File: src/rtl/addr_ft_chunked.sv
// addr_ft_chunked: chunked W-bit unsigned adder (a + b + cin) with a primary
// and a shadow replica datapath. The two replicas are compared every ADD
// cycle. A chunk whose replicas disagree is recomputed up to MAX_RETRY times.
// If the replicas still disagree, the primary result is committed and err is set.
//
// Ports:
//   clk, rst             clock (rising edge), asynchronous active-high reset
//   in_valid / in_ready  operand handshake (a, b, cin)
//   out_valid/out_ready  result handshake (sum, err)
//   sum [W:0]            a + b + cin, MSB is carry-out
//   err                  a chunk was committed while the replicas disagreed
//                        (only meaningful while out_valid is high)
//   fault_cnt            saturating count of replica mismatches since reset
//   fi_en, fi_mask       XOR mask on the shadow {carry,sum} chunk, ADD only
//
// state  | meaning
// IDLE   | waiting for operands, in_ready high
// ADD    | one chunk attempt per cycle, idx/retry advance
// DONE   | result held, out_valid high until consumer accepts

module addr_ft_chunked #(
    parameter int W         = 8,
    parameter int CHUNK     = 4,
    parameter int MAX_RETRY = 2,
    parameter int CNT_W     = 8
) (
    input  logic             clk,
    input  logic             rst,
    input  logic             in_valid,
    output logic             in_ready,
    input  logic [W-1:0]     a,
    input  logic [W-1:0]     b,
    input  logic             cin,
    output logic             out_valid,
    input  logic             out_ready,
    output logic [W:0]       sum,
    output logic             err,
    output logic [CNT_W-1:0] fault_cnt,
    input  logic             fi_en,
    input  logic [CHUNK:0]   fi_mask
);

    localparam int NCH   = W / CHUNK;
    localparam int IDX_W = (NCH > 1) ? $clog2(NCH) : 1;
    localparam int RET_W = (MAX_RETRY > 0) ? $clog2(MAX_RETRY + 1) : 1;
    localparam logic [IDX_W-1:0] LAST_IDX = IDX_W'(NCH - 1);
    localparam logic [RET_W-1:0] RET_MAX  = RET_W'(MAX_RETRY);

    typedef enum logic [1:0] {S_IDLE, S_ADD, S_DONE} state_t;

    state_t             r_state;
    state_t             w_state_nxt;

    logic [W-1:0]       r_a;
    logic [W-1:0]       r_b;
    logic               r_carry;
    logic [IDX_W-1:0]   r_idx;
    logic [RET_W-1:0]   r_retry;
    logic [W:0]         r_sum;
    logic               r_err;
    logic [CNT_W-1:0]   r_fault_cnt;

    logic               w_accept;
    logic               w_mismatch;
    logic               w_commit;
    logic               w_commit_err;
    logic               w_retry_inc;

    // Primary replica: indexed operand mux and a behavioural adder.
    logic [CHUNK-1:0]   w_pa;
    logic [CHUNK-1:0]   w_pb;
    logic [CHUNK:0]     w_prim;

    // Shadow replica: AND-OR operand select and an explicit ripple chain, so
    // it shares no structure with the primary; keep stops synthesis merging it.
    (* keep = "true" *) logic [CHUNK-1:0] w_sa;
    (* keep = "true" *) logic [CHUNK-1:0] w_sb;
    (* keep = "true" *) logic [CHUNK:0]   w_sh_raw;
    logic [CHUNK:0]     w_shadow;

    always_comb begin
        w_pa = '0;
        w_pb = '0;
        for (int k = 0; k < NCH; k++) begin
            if (r_idx == IDX_W'(k)) begin
                w_pa = r_a[k*CHUNK +: CHUNK];
                w_pb = r_b[k*CHUNK +: CHUNK];
            end
        end
    end

    assign w_prim = {1'b0, w_pa} + {1'b0, w_pb} + {{CHUNK{1'b0}}, r_carry};

    always_comb begin
        w_sa = '0;
        w_sb = '0;
        for (int k = 0; k < NCH; k++) begin
            w_sa = w_sa | (r_a[k*CHUNK +: CHUNK] & {CHUNK{r_idx == IDX_W'(k)}});
            w_sb = w_sb | (r_b[k*CHUNK +: CHUNK] & {CHUNK{r_idx == IDX_W'(k)}});
        end
    end

    always_comb begin
        logic v_c;
        w_sh_raw = '0;
        v_c      = r_carry;
        for (int i = 0; i < CHUNK; i++) begin
            w_sh_raw[i] = w_sa[i] ^ w_sb[i] ^ v_c;
            v_c         = (w_sa[i] & w_sb[i]) | (v_c & (w_sa[i] ^ w_sb[i]));
        end
        w_sh_raw[CHUNK] = v_c;
    end

    assign w_shadow = w_sh_raw ^ (fi_en ? fi_mask : '0);

    always_ff @(posedge clk or posedge rst) begin
        if (rst) begin
            r_state <= S_IDLE;
        end else begin
            r_state <= w_state_nxt;
        end
    end

    always_comb begin
        w_state_nxt  = r_state;
        w_accept     = 1'b0;
        w_mismatch   = 1'b0;
        w_commit     = 1'b0;
        w_commit_err = 1'b0;
        w_retry_inc  = 1'b0;
        case (r_state)
            S_IDLE: begin
                if (in_valid) begin
                    w_accept    = 1'b1;
                    w_state_nxt = S_ADD;
                end
            end
            S_ADD: begin
                if (w_prim != w_shadow) begin
                    w_mismatch = 1'b1;
                    if (r_retry < RET_MAX) begin
                        w_retry_inc = 1'b1;
                    end else begin
                        // Out of retries: trust the primary and flag it.
                        w_commit     = 1'b1;
                        w_commit_err = 1'b1;
                    end
                end else begin
                    w_commit = 1'b1;
                end
                if (w_commit && (r_idx == LAST_IDX)) begin
                    w_state_nxt = S_DONE;
                end
            end
            S_DONE: begin
                if (out_ready) begin
                    w_state_nxt = S_IDLE;
                end
            end
            default: w_state_nxt = S_IDLE;
        endcase
    end

    always_ff @(posedge clk or posedge rst) begin
        if (rst) begin
            r_a         <= '0;
            r_b         <= '0;
            r_carry     <= 1'b0;
            r_idx       <= '0;
            r_retry     <= '0;
            r_sum       <= '0;
            r_err       <= 1'b0;
            r_fault_cnt <= '0;
        end else begin
            if (w_accept) begin
                r_a     <= a;
                r_b     <= b;
                r_carry <= cin;
                r_idx   <= '0;
                r_retry <= '0;
                r_err   <= 1'b0;
            end
            if (w_retry_inc) begin
                r_retry <= r_retry + 1'b1;
            end
            if (w_commit) begin
                for (int k = 0; k < NCH; k++) begin
                    if (r_idx == IDX_W'(k)) begin
                        r_sum[k*CHUNK +: CHUNK] <= w_prim[CHUNK-1:0];
                    end
                end
                if (r_idx == LAST_IDX) begin
                    r_sum[W] <= w_prim[CHUNK];
                end
                r_carry <= w_prim[CHUNK];
                r_retry <= '0;
                r_idx   <= r_idx + 1'b1;
                if (w_commit_err) begin
                    r_err <= 1'b1;
                end
            end
            if (w_mismatch && (r_fault_cnt != {CNT_W{1'b1}})) begin
                r_fault_cnt <= r_fault_cnt + 1'b1;
            end
        end
    end

    assign in_ready  = (r_state == S_IDLE) & ~rst;
    assign out_valid = (r_state == S_DONE);
    assign sum       = r_sum;
    assign err       = r_err & out_valid;
    assign fault_cnt = r_fault_cnt;

endmodule

File: config.mk
export PLATFORM = asap7
export DESIGN_NAME = addr_ft_chunked
export DESIGN_NICKNAME = d
export VERILOG_FILES = /design/src/rtl/addr_ft_chunked.sv
export SDC_FILE = /design/constraint.sdc
export NUM_CORES = 1
export LEC_CHECK = 0
export BUFFER_PORTS_ARGS = -buffer_cell BUFx2_ASAP7_75t_R
export CORE_ASPECT_RATIO = 0.75
export CORE_UTILIZATION = 40
export CORNER = TC
export DETAILED_ROUTE_END_ITERATION = 6
export GPL_TIMING_DRIVEN = 0
export PLACE_DENSITY = 0.65
export SYNTH_ARGS = -nofsm -noshare
export SYNTH_HDL_FRONTEND = slang
export SYNTH_SLANG_ARGS = --single-unit
File: constraint.sdc
# times in ps, capacitances in fF
create_clock -name clk -period 540 [get_ports clk]
set_clock_uncertainty 20 [all_clocks]
set_input_delay 27 -clock clk [delete_from_list [all_inputs] [get_ports clk]]
set_output_delay 27 -clock clk [all_outputs]
set_load 3 [all_outputs]
==> results of run 1 <==
metrics by stage:
step / util, % / total power [uW] / hold slack [ps] / std cells / setup WS, ps
global route: 58.2 / 546 / -0.449 / 412 / 108
global placement: 50.8 / 457 / 20.4 / 346 / 135
floorplan: - / 414 / 3.37 / 246 / 175
detailed placement: 51.2 / 461 / 20.7 / 347 / 132
finish: 58.2 / 524 / 3.06 / 412 / 132
CTS: 56.8 / 526 / 0.0772 / 398 / 124
layout make-up:
class	count	area (um^2)	area share, %
clock buffers	8	0.948	2.23
repair buffers	104	7.83	18.5
plain buffers	10	0.831	1.96
well taps	54	1.57	3.71
multi-input cells	124	12.9	30.4
inverters	32	1.41	3.33
tie cells	40	1.75	4.13
flip-flops and latches	40	15.2	35.8
worst min path at each step:
stage / startpoint / end / cells past startpoint
2_1_floorplan: out_ready / r_state[1]$_DFFE_PP0P_ / 1
3_3_place_gp: out_ready / r_state[1]$_DFFE_PP0P_ / 2
3_5_place_dp: out_ready / r_state[1]$_DFFE_PP0P_ / 2
4_1_cts: b[1] / r_b[1]$_DFFE_PP0P_ / 4
5_1_grt: b[2] / r_b[2]$_DFFE_PP0P_ / 4
6_report: b[2] / r_b[2]$_DFFE_PP0P_ / 4
flip-flops by register name, indices dropped and copies added (netlist names):
signal / flops
fault_cnt: 8
r_a: 8
r_b: 8
r_carry: 1
r_err: 1
r_idx: 1
r_retry: 2
r_state: 2
sum: 9
cells in the final DEF (no fill, tap or decap), types with 2 or more instances in the layout:
master	count
XNOR2x2_ASAP7_75t_R	5
OR3x1_ASAP7_75t_R	3
BUFx3_ASAP7_75t_R	2
INVx1_ASAP7_75t_R	31
OAI21x1_ASAP7_75t_R	2
TIEHIx1_ASAP7_75t_R	40
NOR2x1_ASAP7_75t_R	2
OA211x2_ASAP7_75t_R	2
FAx1_ASAP7_75t_R	3
NAND2x1_ASAP7_75t_R	23
BUFx10_ASAP7_75t_R	2
AO21x1_ASAP7_75t_R	14
AND3x1_ASAP7_75t_R	6
AND2x2_ASAP7_75t_R	15
AO32x1_ASAP7_75t_R	2
MAJx2_ASAP7_75t_R	2
AND4x1_ASAP7_75t_R	2
AOI21x1_ASAP7_75t_R	7
BUFx2_ASAP7_75t_R	115
OA21x2_ASAP7_75t_R	26
DFFASRHQNx1_ASAP7_75t_R	40
OR5x1_ASAP7_75t_R	2
AOI211x1_ASAP7_75t_R	2
power by group:
part | switching [uW] | internal (uW) | leakage [uW]
registers | 31.1 | 146 | 0.00739
clock network | 29.1 | 31.1 | 0.00119
logic | 139 | 148 | 0.0207
layer usage:
metal	GRT usage (%)	vias to the layer above	routed length (um)
M5	2.25	0	27
M4	2.26	35	37
M3	12.1	92	269
M6	0	0	0
M2	14.3	1208	246
M1	-	921	-
M7	0	-	0
worst reg2reg max path, stage by stage (launching register included):
cell and delay (ps):
DFFASRHQNx1_ASAP7_75t_R 88, INVx1_ASAP7_75t_R 34, BUFx2_ASAP7_75t_R 46, AOI21x1_ASAP7_75t_R 25
FAx1_ASAP7_75t_R 27, INVx1_ASAP7_75t_R 17, FAx1_ASAP7_75t_R 36, FAx1_ASAP7_75t_R 66
OA21x2_ASAP7_75t_R 34
repair_timing:
| action | in CTS | in global routing |
|---|---|---|
| hold buffers | 43 | 14 |
| setup buffers | 0 | 0 |
| hold endpoints to repair | 34 | 14 |
==> insert_results.sql, run 1 <==
INSERT INTO impl_metrics (metric_group, metric, value, unit) VALUES
('timing', 'maxClockFrequency', '2450', 'MHz'),
('timing', 'finalWorstPathRequiredPeriod', '408', 'ps'),
('global_routing', 'maximum_number_of_pins_on_one_net_before_global_route_repair', '27', ''),
('worst_setup_path', 'cp.depth', '8', ''),
('timing', 'slew_headroom', '74.5', '%'),
('synthesis', 'synth_cells', '207', ''),
('detailed_routing', 'drt-pass1-iter-count', '3', ''),
('cells_and_area', 'num-nets-final', '387', ''),
('clock_tree', 'cts_repair_resize_count', '0', ''),
('synthesis', 'synth_warnings', '1', ''),
('worst_setup_path', 'rr_endpoint', 'sum[2]$_DFFE_PP0P_', ''),
('detailed_routing', 'wl', '579', 'um'),
('clock_tree', 'numCtsBuffers', '5', ''),
('die', 'core', '72.8', 'um^2'),
('worst_setup_path', 'ff2ff_path_depth', '8', ''),
('timing', 'final_period_util', '75.6', '%'),
('global_routing', 'gr-total-overflow', '0', ''),
('worst_hold_path', 'hp-class', 'in2reg', ''),
('cells_and_area', 'drive_above_1_share', '49.2', '%'),
('pwr', 'pwr_density_cell', '12400', 'nW/um^2'),
('worst_setup_path', 'path_buf_inv', '3', ''),
('placement', 'buffer_ports.inserted', '46', ''),
('die', 'num_io_pins', '47', ''),
('pwr', 'leakagePower', '0.0293', 'uW'),
('detailed_routing', 'wire_per_inst', '1.41', 'um'),
('timing', 'setup_viol_count_final', '0', ''),
('clock_tree', 'cts_root_buffer', 'BUFx2_ASAP7_75t_R', ''),
('worst_setup_path', 'cp-start-kind', 'register', ''),
('clock_tree', 'h-tree-depth', '2', ''),
('die', 'initial_standard_cell_utilization_of_the_core', '41.7', '%'),
('timing', 'hold_violation_count_in_the_final_report', '0', ''),
('clock_tree', 'cts_sinks', '40', ''),
('worst_setup_path', 'crit_path_start', 'r_idx$_DFFE_PP0P_', ''),
('die', 'die_h', '9.54', 'um'),
('detailed_routing', 'first_iter_violations', '40', ''),
('synthesis', 'synthesis.area', '30.3', 'um^2'),
('detailed_routing', 'detail_route.vias_per_cell', '5.48', ''),
('worst_setup_path', 'worst_path_most_repeated_cell', 'FAx1_ASAP7_75t_R', ''),
('worst_setup_path', 'end_kind', 'register', ''),
('worst_setup_path', 'ff2ff_setup_slack', '132', 'ps'),
('cells_and_area', 'flow.area_growth_from_synthesis', '39.8', '%'),
('placement', 'detailed_place.area', '37.3', 'um^2'),
('die', 'floorplan.rows', '27', ''),
('global_routing', 'grt_first_pass_wirelength', '942', 'um'),
('timing', 'slew_of_the_pin_with_the_lowest_slew_margin', '81.4', 'ps'),
('worst_setup_path', 'timing.critical_path.arrival', '426', 'ps'),
('clock_tree', 'clk_pin_slew', '38', 'ps'),
('detailed_routing', 'antenna_violating_nets_post_route', '0', ''),
('worst_setup_path', 'worst_path_largest_cell_delay', '88', 'ps'),
('die', 'dieArea', '115', 'um^2'),
('detailed_routing', 'drc', '0', ''),
('clock_tree', 'tritoncts', 'built', ''),
('cells_and_area', 'final.fill_count', '420', ''),
('global_routing', 'grt_pass1_vias', '2171', ''),
('worst_setup_path', 'cp_cell_sequence', 'INVx1 -> BUFx2 -> AOI21x1 -> FAx1 -> INVx1 -> FAx1 -> FAx1 -> OA21x2', ''),
('placement', 'finalWeightedCongestion', '0.546', ''),
('worst_setup_path', 'cp_slowest_cell', 'DFFASRHQNx1_ASAP7_75t_R', ''),
('worst_setup_path', 'crit_type', 'reg2reg', ''),
('timing', 'setup-tns-final', '0', 'ps'),
('timing', 'grt_setup_unrepaired', 'no', ''),
('timing', 'final-max-slew-violation-count', '0', ''),
('synthesis', 'synth_area_per_inst', '0.147', 'um^2'),
('worst_setup_path', 'timing.critical_path.required', '558', 'ps'),
('cells_and_area', 'stdcell_area', '42.4', 'um^2'),
('flow_run', 'max_cap_violations', '0', ''),
('run_status', 'status', 'complete, no violations', ''),
('detailed_routing', 'num_vias', '2256', ''),
('pwr', 'irDropWorstVdd', '4400', 'uV'),
('global_routing', 'grt.total_usage', '6.32', '%'),
('placement', 'detailedPlacementHpwl', '416', 'um'),
('clock_tree', 'clock_latency', '54', 'ps'),
('cells_and_area', 'num_antenna_cells', '0', ''),
('worst_setup_path', 'timing.critical_path.max_delay_family', 'adder cells', ''),
('worst_setup_path', 'crit_path_end', 'sum[2]$_DFFE_PP0P_', ''),
('die', 'die_width', '12.1', 'um'),
('worst_setup_path', 'worst-path-max-fanout', '10', ''),
('worst_setup_path', 'regToRegStartpoint', 'r_idx$_DFFE_PP0P_', ''),
('clock_tree', 'clk_path_buf_depth', '2', '');
(Power assumes the default switching activity.)
==> inputs of run 2 (changes only) <==
clock period = 420 ps   (was 540 ps; I/O delays follow)
==> run 2 against run 1 <==
Effect of this change:
- hold slack better by 5.3 ps
- sequential share of layout area down 0.34 points
- routed wire length down 0.17%
- flip-flop and latch count unchanged
- clock power up 28%
- total power up 34%
- largest power group unchanged
==> insert_results.sql, run 2 (synthesized netlist as in run 1, its figures left out) <==
INSERT INTO impl_metrics (metric_group, metric, value, unit) VALUES
('cells_and_area', 'drive_above_1_share', '49.9', '%'),
('global_routing', 'grt-busiest-layer', 'M2', ''),
('clock_tree', 'tritoncts', 'built', ''),
('clock_tree', 'cts_root_buffer', 'BUFx2_ASAP7_75t_R', ''),
('die', 'floorplan.rows', '27', ''),
('timing', 'hold_violation_count_in_the_final_report', '0', ''),
('global_routing', 'gr-total-overflow', '0', ''),
('worst_setup_path', 'timing.critical_path.required', '438', 'ps'),
('worst_setup_path', 'worst-path-max-fanout', '10', ''),
('cells_and_area', 'mostFrequentLayoutCell', 'BUFx2_ASAP7_75t_R', ''),
('clock_tree', 'clk_path_buf_depth', '2', ''),
('worst_setup_path', 'timing.critical_path.arrival', '411', 'ps'),
('placement', 'detailedPlacementHpwl', '416', 'um'),
('global_routing', 'grt_first_pass_wirelength', '974', 'um'),
('die', 'die_width', '12.1', 'um'),
('placement', 'buffer_ports.inserted', '46', ''),
('worst_setup_path', 'cp-start-kind', 'register', ''),
('global_routing', 'grtUsagem4', '2.26', '%'),
('placement', 'finalWeightedCongestion', '0.546', ''),
('worst_hold_path', 'min_delay_path_depth', '4', ''),
('run_status', 'status', 'complete, no violations', ''),
('cells_and_area', 'postLayoutCoreUtil', '58.8', '%'),
('timing', 'slew_of_the_pin_with_the_lowest_slew_margin', '81.5', 'ps'),
('timing', 'maxClockFrequency', '2540', 'MHz'),
('pwr', 'leakagePower', '0.0299', 'uW'),
('timing', 'final-max-slew-violation-count', '0', ''),
('cells_and_area', 'num-nets-final', '392', ''),
('worst_setup_path', 'ff2ff_path_depth', '8', ''),
('die', 'initial_standard_cell_utilization_of_the_core', '41.7', '%'),
('timing', 'finalWorstPathRequiredPeriod', '393', 'ps'),
('cells_and_area', 'largest_register_ffs', '9', ''),
('timing', 'final_setup_slack_of_the_worst_path', '26.7', 'ps'),
('detailed_routing', 'antenna_violating_nets_post_route', '0', ''),
('die', 'dieArea', '115', 'um^2'),
('die', 'core', '72.8', 'um^2'),
('detailed_routing', 'detail_route.vias_per_cell', '5.45', ''),
('detailed_routing', 'drc', '0', ''),
('global_routing', 'grt.total_usage', '6.55', '%'),
('cells_and_area', 'most_frequent_cells_in_the_layout', 'BUFx2_ASAP7_75t_R (117), DFFASRHQNx1_ASAP7_75t_R (40), TIEHIx1_ASAP7_75t_R (40), INVx1_ASAP7_75t_R (31), OA21x2_ASAP7_75t_R (26)', ''),
('global_routing', 'maximum_number_of_pins_on_one_net_before_global_route_repair', '27', ''),
('clock_tree', 'h-tree-depth', '2', ''),
('clock_tree', 'cts_sinks', '40', ''),
('timing', 'grt_setup_unrepaired', 'no', ''),
('worst_setup_path', 'end_kind', 'register', ''),
('detailed_routing', 'wl', '578', 'um'),
('timing', 'final_period_util', '93.6', '%'),
('die', 'die_h', '9.54', 'um'),
('clock_tree', 'clk_pin_slew', '37', 'ps'),
('timing', 'slew_headroom', '74.5', '%'),
('clock_tree', 'numCtsBuffers', '5', ''),
('global_routing', 'groute.layer.m2.usage', '14.5', '%'),
('placement', 'placement.setup.worst_slack', '12.1', 'ps'),
('pwr', 'post-layout-total-power', '704', 'uW'),
('timing', 'setup_viol_count_final', '0', ''),
('clock_tree', 'clock_latency', '54', 'ps'),
('flow_run', 'max_cap_violations', '0', ''),
('detailed_routing', 'wire_per_inst', '1.39', 'um'),
('global_routing', 'global_route.usage.m3', '13.0', '%'),
('cells_and_area', 'num_antenna_cells', '0', ''),
('detailed_routing', 'num_vias', '2271', ''),
('pwr', 'pwr_density_cell', '16400', 'nW/um^2'),
('worst_setup_path', 'crit_type', 'reg2reg', ''),
('die', 'num_io_pins', '47', ''),
('detailed_routing', 'drt-pass1-iter-count', '3', ''),
('timing', 'setup-tns-final', '0', 'ps'),
('detailed_routing', 'first_iter_violations', '45', ''),
('global_routing', 'grt_pass1_vias', '2244', ''),
('worst_hold_path', 'hp-class', 'in2reg', ''),
('cells_and_area', 'flow.area_growth_from_synthesis', '41.1', '%'),
('pwr', 'irDropWorstVdd', '5660', 'uV');
[run 2: cell count changes in the layout (fill, tap and decap cells not counted)]
cell and change:
BUFx2_ASAP7_75t_R +2, BUFx3_ASAP7_75t_R +3
[run 2: layout make-up]
class / instances / area, um^2
Fill cell: 421 / 30.0
Inverter: 32 / 1.41
Tie cell: 40 / 1.75
Multi-Input combinational cell: 124 / 12.9
Timing Repair Buffer: 109 / 8.22
Clock buffer: 8 / 0.948
Tap cell: 54 / 1.57
Sequential cell: 40 / 15.2
Buffer: 10 / 0.846
[run 2: timing repair]
item | CTS | global route
hold buffers | 60 | 0
hold endpoints to repair | 59 | 0
resized for setup | 0 | 1
setup buffers | 0 | 2
endpoints found under the setup margin | 0 | 2
[run 2: through the flow]
stage / hold slack (ps) / instance area (um^2) / std cells
3_5_place_dp: 14.7 / 37.3 / 347
6_report: 8.36 / 42.8 / 417
2_1_floorplan: -2.63 / 32.0 / 246
3_3_place_gp: 14.4 / 37.0 / 346
5_1_grt: 6.98 / 42.8 / 417
4_1_cts: 5.90 / 42.6 / 415
[run 2: power breakdown]
part | switching [uW] | leakage, uW | total, uW | internal (uW)
Sequential | 39.4 | 0.00739 | 228 | 188
Combinational | 187 | 0.0213 | 400 | 213
Clock | 36.9 | 0.00119 | 76.8 | 40.0
[run 2: per-layer routing]
layer / vias up / routed length, um / share of wire [%]
M1: 931 / - / -
M2: 1225 / 243 / 42
M3: 87 / 272 / 47
M4: 28 / 38 / 6.6
M5: 0 / 24 / 4.2
M6: 0 / 0 / 0
M7: - / 0 / 0
[run 2: path summary, 6_finish.rpt]
path / slack, ps / startpoint / end
max in group asynchronous: 326 / rst / r_a[3]$_DFFE_PP0P_
min in group asynchronous: 11 / rst / fault_cnt[5]$_DFFE_PP0P_
worst min register to register: 45 / fault_cnt[7]$_DFFE_PP0P_ / fault_cnt[7]$_DFFE_PP0P_
worst max register to register: 27 / r_idx$_DFFE_PP0P_ / sum[2]$_DFFE_PP0P_
worst max-delay path: 27 / r_idx$_DFFE_PP0P_ / sum[2]$_DFFE_PP0P_
worst min-delay path: 8 / fi_en / r_retry[1]$_DFFE_PP0P_
[run 2: worst max-delay path: stages (launching register included)]
cell                     delay (ps)
DFFASRHQNx1_ASAP7_75t_R          83
INVx1_ASAP7_75t_R                32
BUFx3_ASAP7_75t_R                38
AOI21x1_ASAP7_75t_R              21
FAx1_ASAP7_75t_R                 26
INVx1_ASAP7_75t_R                17
FAx1_ASAP7_75t_R                 38
FAx1_ASAP7_75t_R                 66
OA21x2_ASAP7_75t_R               34
==> inputs of run 3 (changes only) <==
CORE_ASPECT_RATIO = 1.1   (was 0.75)
CTS_CLUSTER_DIAMETER = 20   (was not set)
==> run 3 against run 2 <==
Effect of this change:
- flip-flop and latch count stayed put
- sequential share of layout area hardly changed
- critical path depth stayed put
- via count is 0.40% lower
- routed wire length is 3.8% lower
- non-clock buffer count is 1 lower
- global-route usage is 0.10 points lower
- clock-buffer cell count is 1 lower
- critical endpoint unchanged
- highest routed layer unchanged
==> insert_results.sql, run 3 (synthesized netlist as in run 1, its figures left out) <==
INSERT INTO impl_metrics (metric_group, metric, value, unit) VALUES
('clock_tree', 'cts_repair_resize_count', '0', ''),
('pwr', 'leakagePower', '0.0293', 'uW'),
('pwr', 'irDropWorstVdd', '4260', 'uV'),
('timing', 'final-max-slew-violation-count', '0', ''),
('die', 'initial_standard_cell_utilization_of_the_core', '41.2', '%'),
('worst_setup_path', 'timing.critical_path.max_delay_family', 'adder cells', ''),
('clock_tree', 'clk_pin_slew', '36', 'ps'),
('pwr', 'post-layout-total-power', '684', 'uW'),
('cells_and_area', 'postLayoutCoreUtil', '58.1', '%'),
('global_routing', 'maximum_number_of_pins_on_one_net_before_global_route_repair', '28', ''),
('detailed_routing', 'wire_per_inst', '1.30', 'um'),
('worst_setup_path', 'timing.critical_path.required', '441', 'ps'),
('cells_and_area', 'drive_above_1_share', '49.6', '%'),
('timing', 'hold_violation_count_in_the_final_report', '0', ''),
('clock_tree', 'clock_latency', '53', 'ps'),
('timing', 'setup_viol_count_final', '0', ''),
('detailed_routing', 'antenna_violating_nets_post_route', '0', ''),
('worst_setup_path', 'path_buf_inv', '3', ''),
('timing', 'maxClockFrequency', '2550', 'MHz'),
('cells_and_area', 'flow.area_growth_from_synthesis', '40.9', '%'),
('flow_run', 'max_cap_violations', '0', ''),
('worst_setup_path', 'worst_path_largest_cell_delay', '79', 'ps'),
('pwr', 'pwr_density_cell', '16000', 'nW/um^2'),
('global_routing', 'grt_pass1_vias', '2330', ''),
('detailed_routing', 'detail_route.vias_per_cell', '5.30', ''),
('die', 'num_io_pins', '47', ''),
('die', 'die_h', '11.1', 'um'),
('clock_tree', 'numCtsBuffers', '5', ''),
('cells_and_area', 'most_frequent_cells_in_the_layout', 'BUFx2_ASAP7_75t_R (119), DFFASRHQNx1_ASAP7_75t_R (40), TIEHIx1_ASAP7_75t_R (40), INVx1_ASAP7_75t_R (31), OA21x2_ASAP7_75t_R (26)', ''),
('detailed_routing', 'wl', '556', 'um'),
('die', 'die_width', '10.3', 'um'),
('timing', 'slew_of_the_pin_with_the_lowest_slew_margin', '81.7', 'ps'),
('placement', 'finalWeightedCongestion', '0.508', ''),
('timing', 'setup-tns-final', '0', 'ps'),
('die', 'core', '73.6', 'um^2'),
('worst_setup_path', 'cp_cell_sequence', 'INVx1 -> BUFx2 -> AOI21x1 -> FAx1 -> INVx1 -> FAx1 -> FAx1 -> OA21x2', ''),
('worst_setup_path', 'crit_type', 'reg2reg', ''),
('timing', 'hold_slack', '10.6', 'ps'),
('die', 'floorplan.rows', '33', ''),
('clock_tree', 'tritoncts', 'built', ''),
('placement', 'placement.setup.worst_slack', '18.0', 'ps'),
('detailed_routing', 'num_vias', '2262', ''),
('placement', 'detailedPlacementHpwl', '408', 'um'),
('placement', 'buffer_ports.inserted', '46', ''),
('cells_and_area', 'largest_register_ffs', '9', ''),
('global_routing', 'gr-total-overflow', '0', ''),
('worst_hold_path', 'hp-class', 'in2reg', ''),
('detailed_routing', 'first_iter_violations', '56', ''),
('worst_setup_path', 'cp_slowest_cell', 'DFFASRHQNx1_ASAP7_75t_R', ''),
('timing', 'finalWorstPathRequiredPeriod', '392', 'ps'),
('timing', 'final_setup_slack_of_the_worst_path', '28.3', 'ps'),
('global_routing', 'grt_first_pass_wirelength', '972', 'um'),
('clock_tree', 'cts_root_buffer', 'BUFx2_ASAP7_75t_R', ''),
('worst_setup_path', 'cp-start-kind', 'register', ''),
('clock_tree', 'clk_path_buf_depth', '2', ''),
('worst_setup_path', 'end_kind', 'register', ''),
('worst_setup_path', 'timing.critical_path.arrival', '413', 'ps'),
('clock_tree', 'h-tree-depth', '2', ''),
('cells_and_area', 'num_antenna_cells', '0', ''),
('detailed_routing', 'drt-pass1-iter-count', '4', ''),
('worst_setup_path', 'worst_path_most_repeated_cell', 'FAx1_ASAP7_75t_R', ''),
('detailed_routing', 'drc', '0', ''),
('timing', 'final_period_util', '93.3', '%'),
('die', 'dieArea', '115', 'um^2'),
('clock_tree', 'cts_sinks', '40', ''),
('cells_and_area', 'num-nets-final', '391', ''),
('run_status', 'status', 'complete, no violations', ''),
('global_routing', 'grt.total_usage', '6.45', '%'),
('cells_and_area', 'mostFrequentLayoutCell', 'BUFx2_ASAP7_75t_R', ''),
('timing', 'grt_setup_unrepaired', 'no', ''),
('worst_setup_path', 'worst-path-max-fanout', '10', ''),
('timing', 'slew_headroom', '74.5', '%');
[run 3: what timing repair did]
action | 4_1_cts | 5_1_grt
endpoints found under the hold margin | 59 | 0
hold buffers | 60 | 0
setup buffers | 0 | 1
setup endpoints to repair | 0 | 2
[run 3: path summary, 6_finish.rpt]
kind | slack (ps) | from | cells past startpoint | end
max in group asynchronous | 329 | rst | 6 | r_b[1]$_DFFE_PP0P_
worst max-delay path | 28 | r_idx$_DFFE_PP0P_ | 8 | sum[2]$_DFFE_PP0P_
worst max register to register | 28 | r_idx$_DFFE_PP0P_ | 8 | sum[2]$_DFFE_PP0P_
worst min-delay path | 11 | fi_en | 4 | r_retry[0]$_DFFE_PP0P_
worst min register to register | 43 | fault_cnt[7]$_DFFE_PP0P_ | 1 | fault_cnt[7]$_DFFE_PP0P_
min in group asynchronous | 13 | rst | 6 | fault_cnt[5]$_DFFE_PP0P_
[run 3: worst min-delay path: cells and delay by family]
kind	cells	cell delay, ps
AND/OR/NAND/NOR	1	19
buffers and inverters	2	40
AO/OA/AOI/OAI	1	23
[run 3: metrics by stage]
stage / cells / area (um^2)
5_1_grt: 427 / 42.8
3_5_place_dp: 359 / 37.7
4_1_cts: 426 / 42.7
3_3_place_gp: 358 / 37.3
2_1_floorplan: 246 / 32.0
6_report: 427 / 42.8
[run 3: routing by layer]
| metal | wire length [um] | part of all wire, % | track usage [%] |
|---|---|---|---|
| M2 | 202 | 36 | 12.7 |
| M3 | 285 | 51 | 14.1 |
| M4 | 36 | 6.5 | 1.83 |
| M5 | 32 | 5.8 | 2.76 |
| M6 | 0 | 0 | 0 |
| M7 | 0 | 0 | 0 |
[run 3: power by group]
part,switching (uW),leakage [uW],internal (uW)
Clock,35.6,0.000716,24.5
Combinational,186,0.0212,211
Sequential,38.5,0.00739,188
Total,260,0.0293,423
[run 3: layout make-up]
| type | instances | area, um^2 |
|---|---|---|
| fillers | 428 | 30.9 |
| flip-flops and latches | 40 | 15.2 |
| multi-input cells | 124 | 12.9 |
| repair buffers | 108 | 8.14 |
| well taps | 66 | 1.92 |
| tie cells | 40 | 1.75 |
| inverters | 32 | 1.41 |
| plain buffers | 10 | 0.831 |
| clock buffers | 7 | 0.642 |
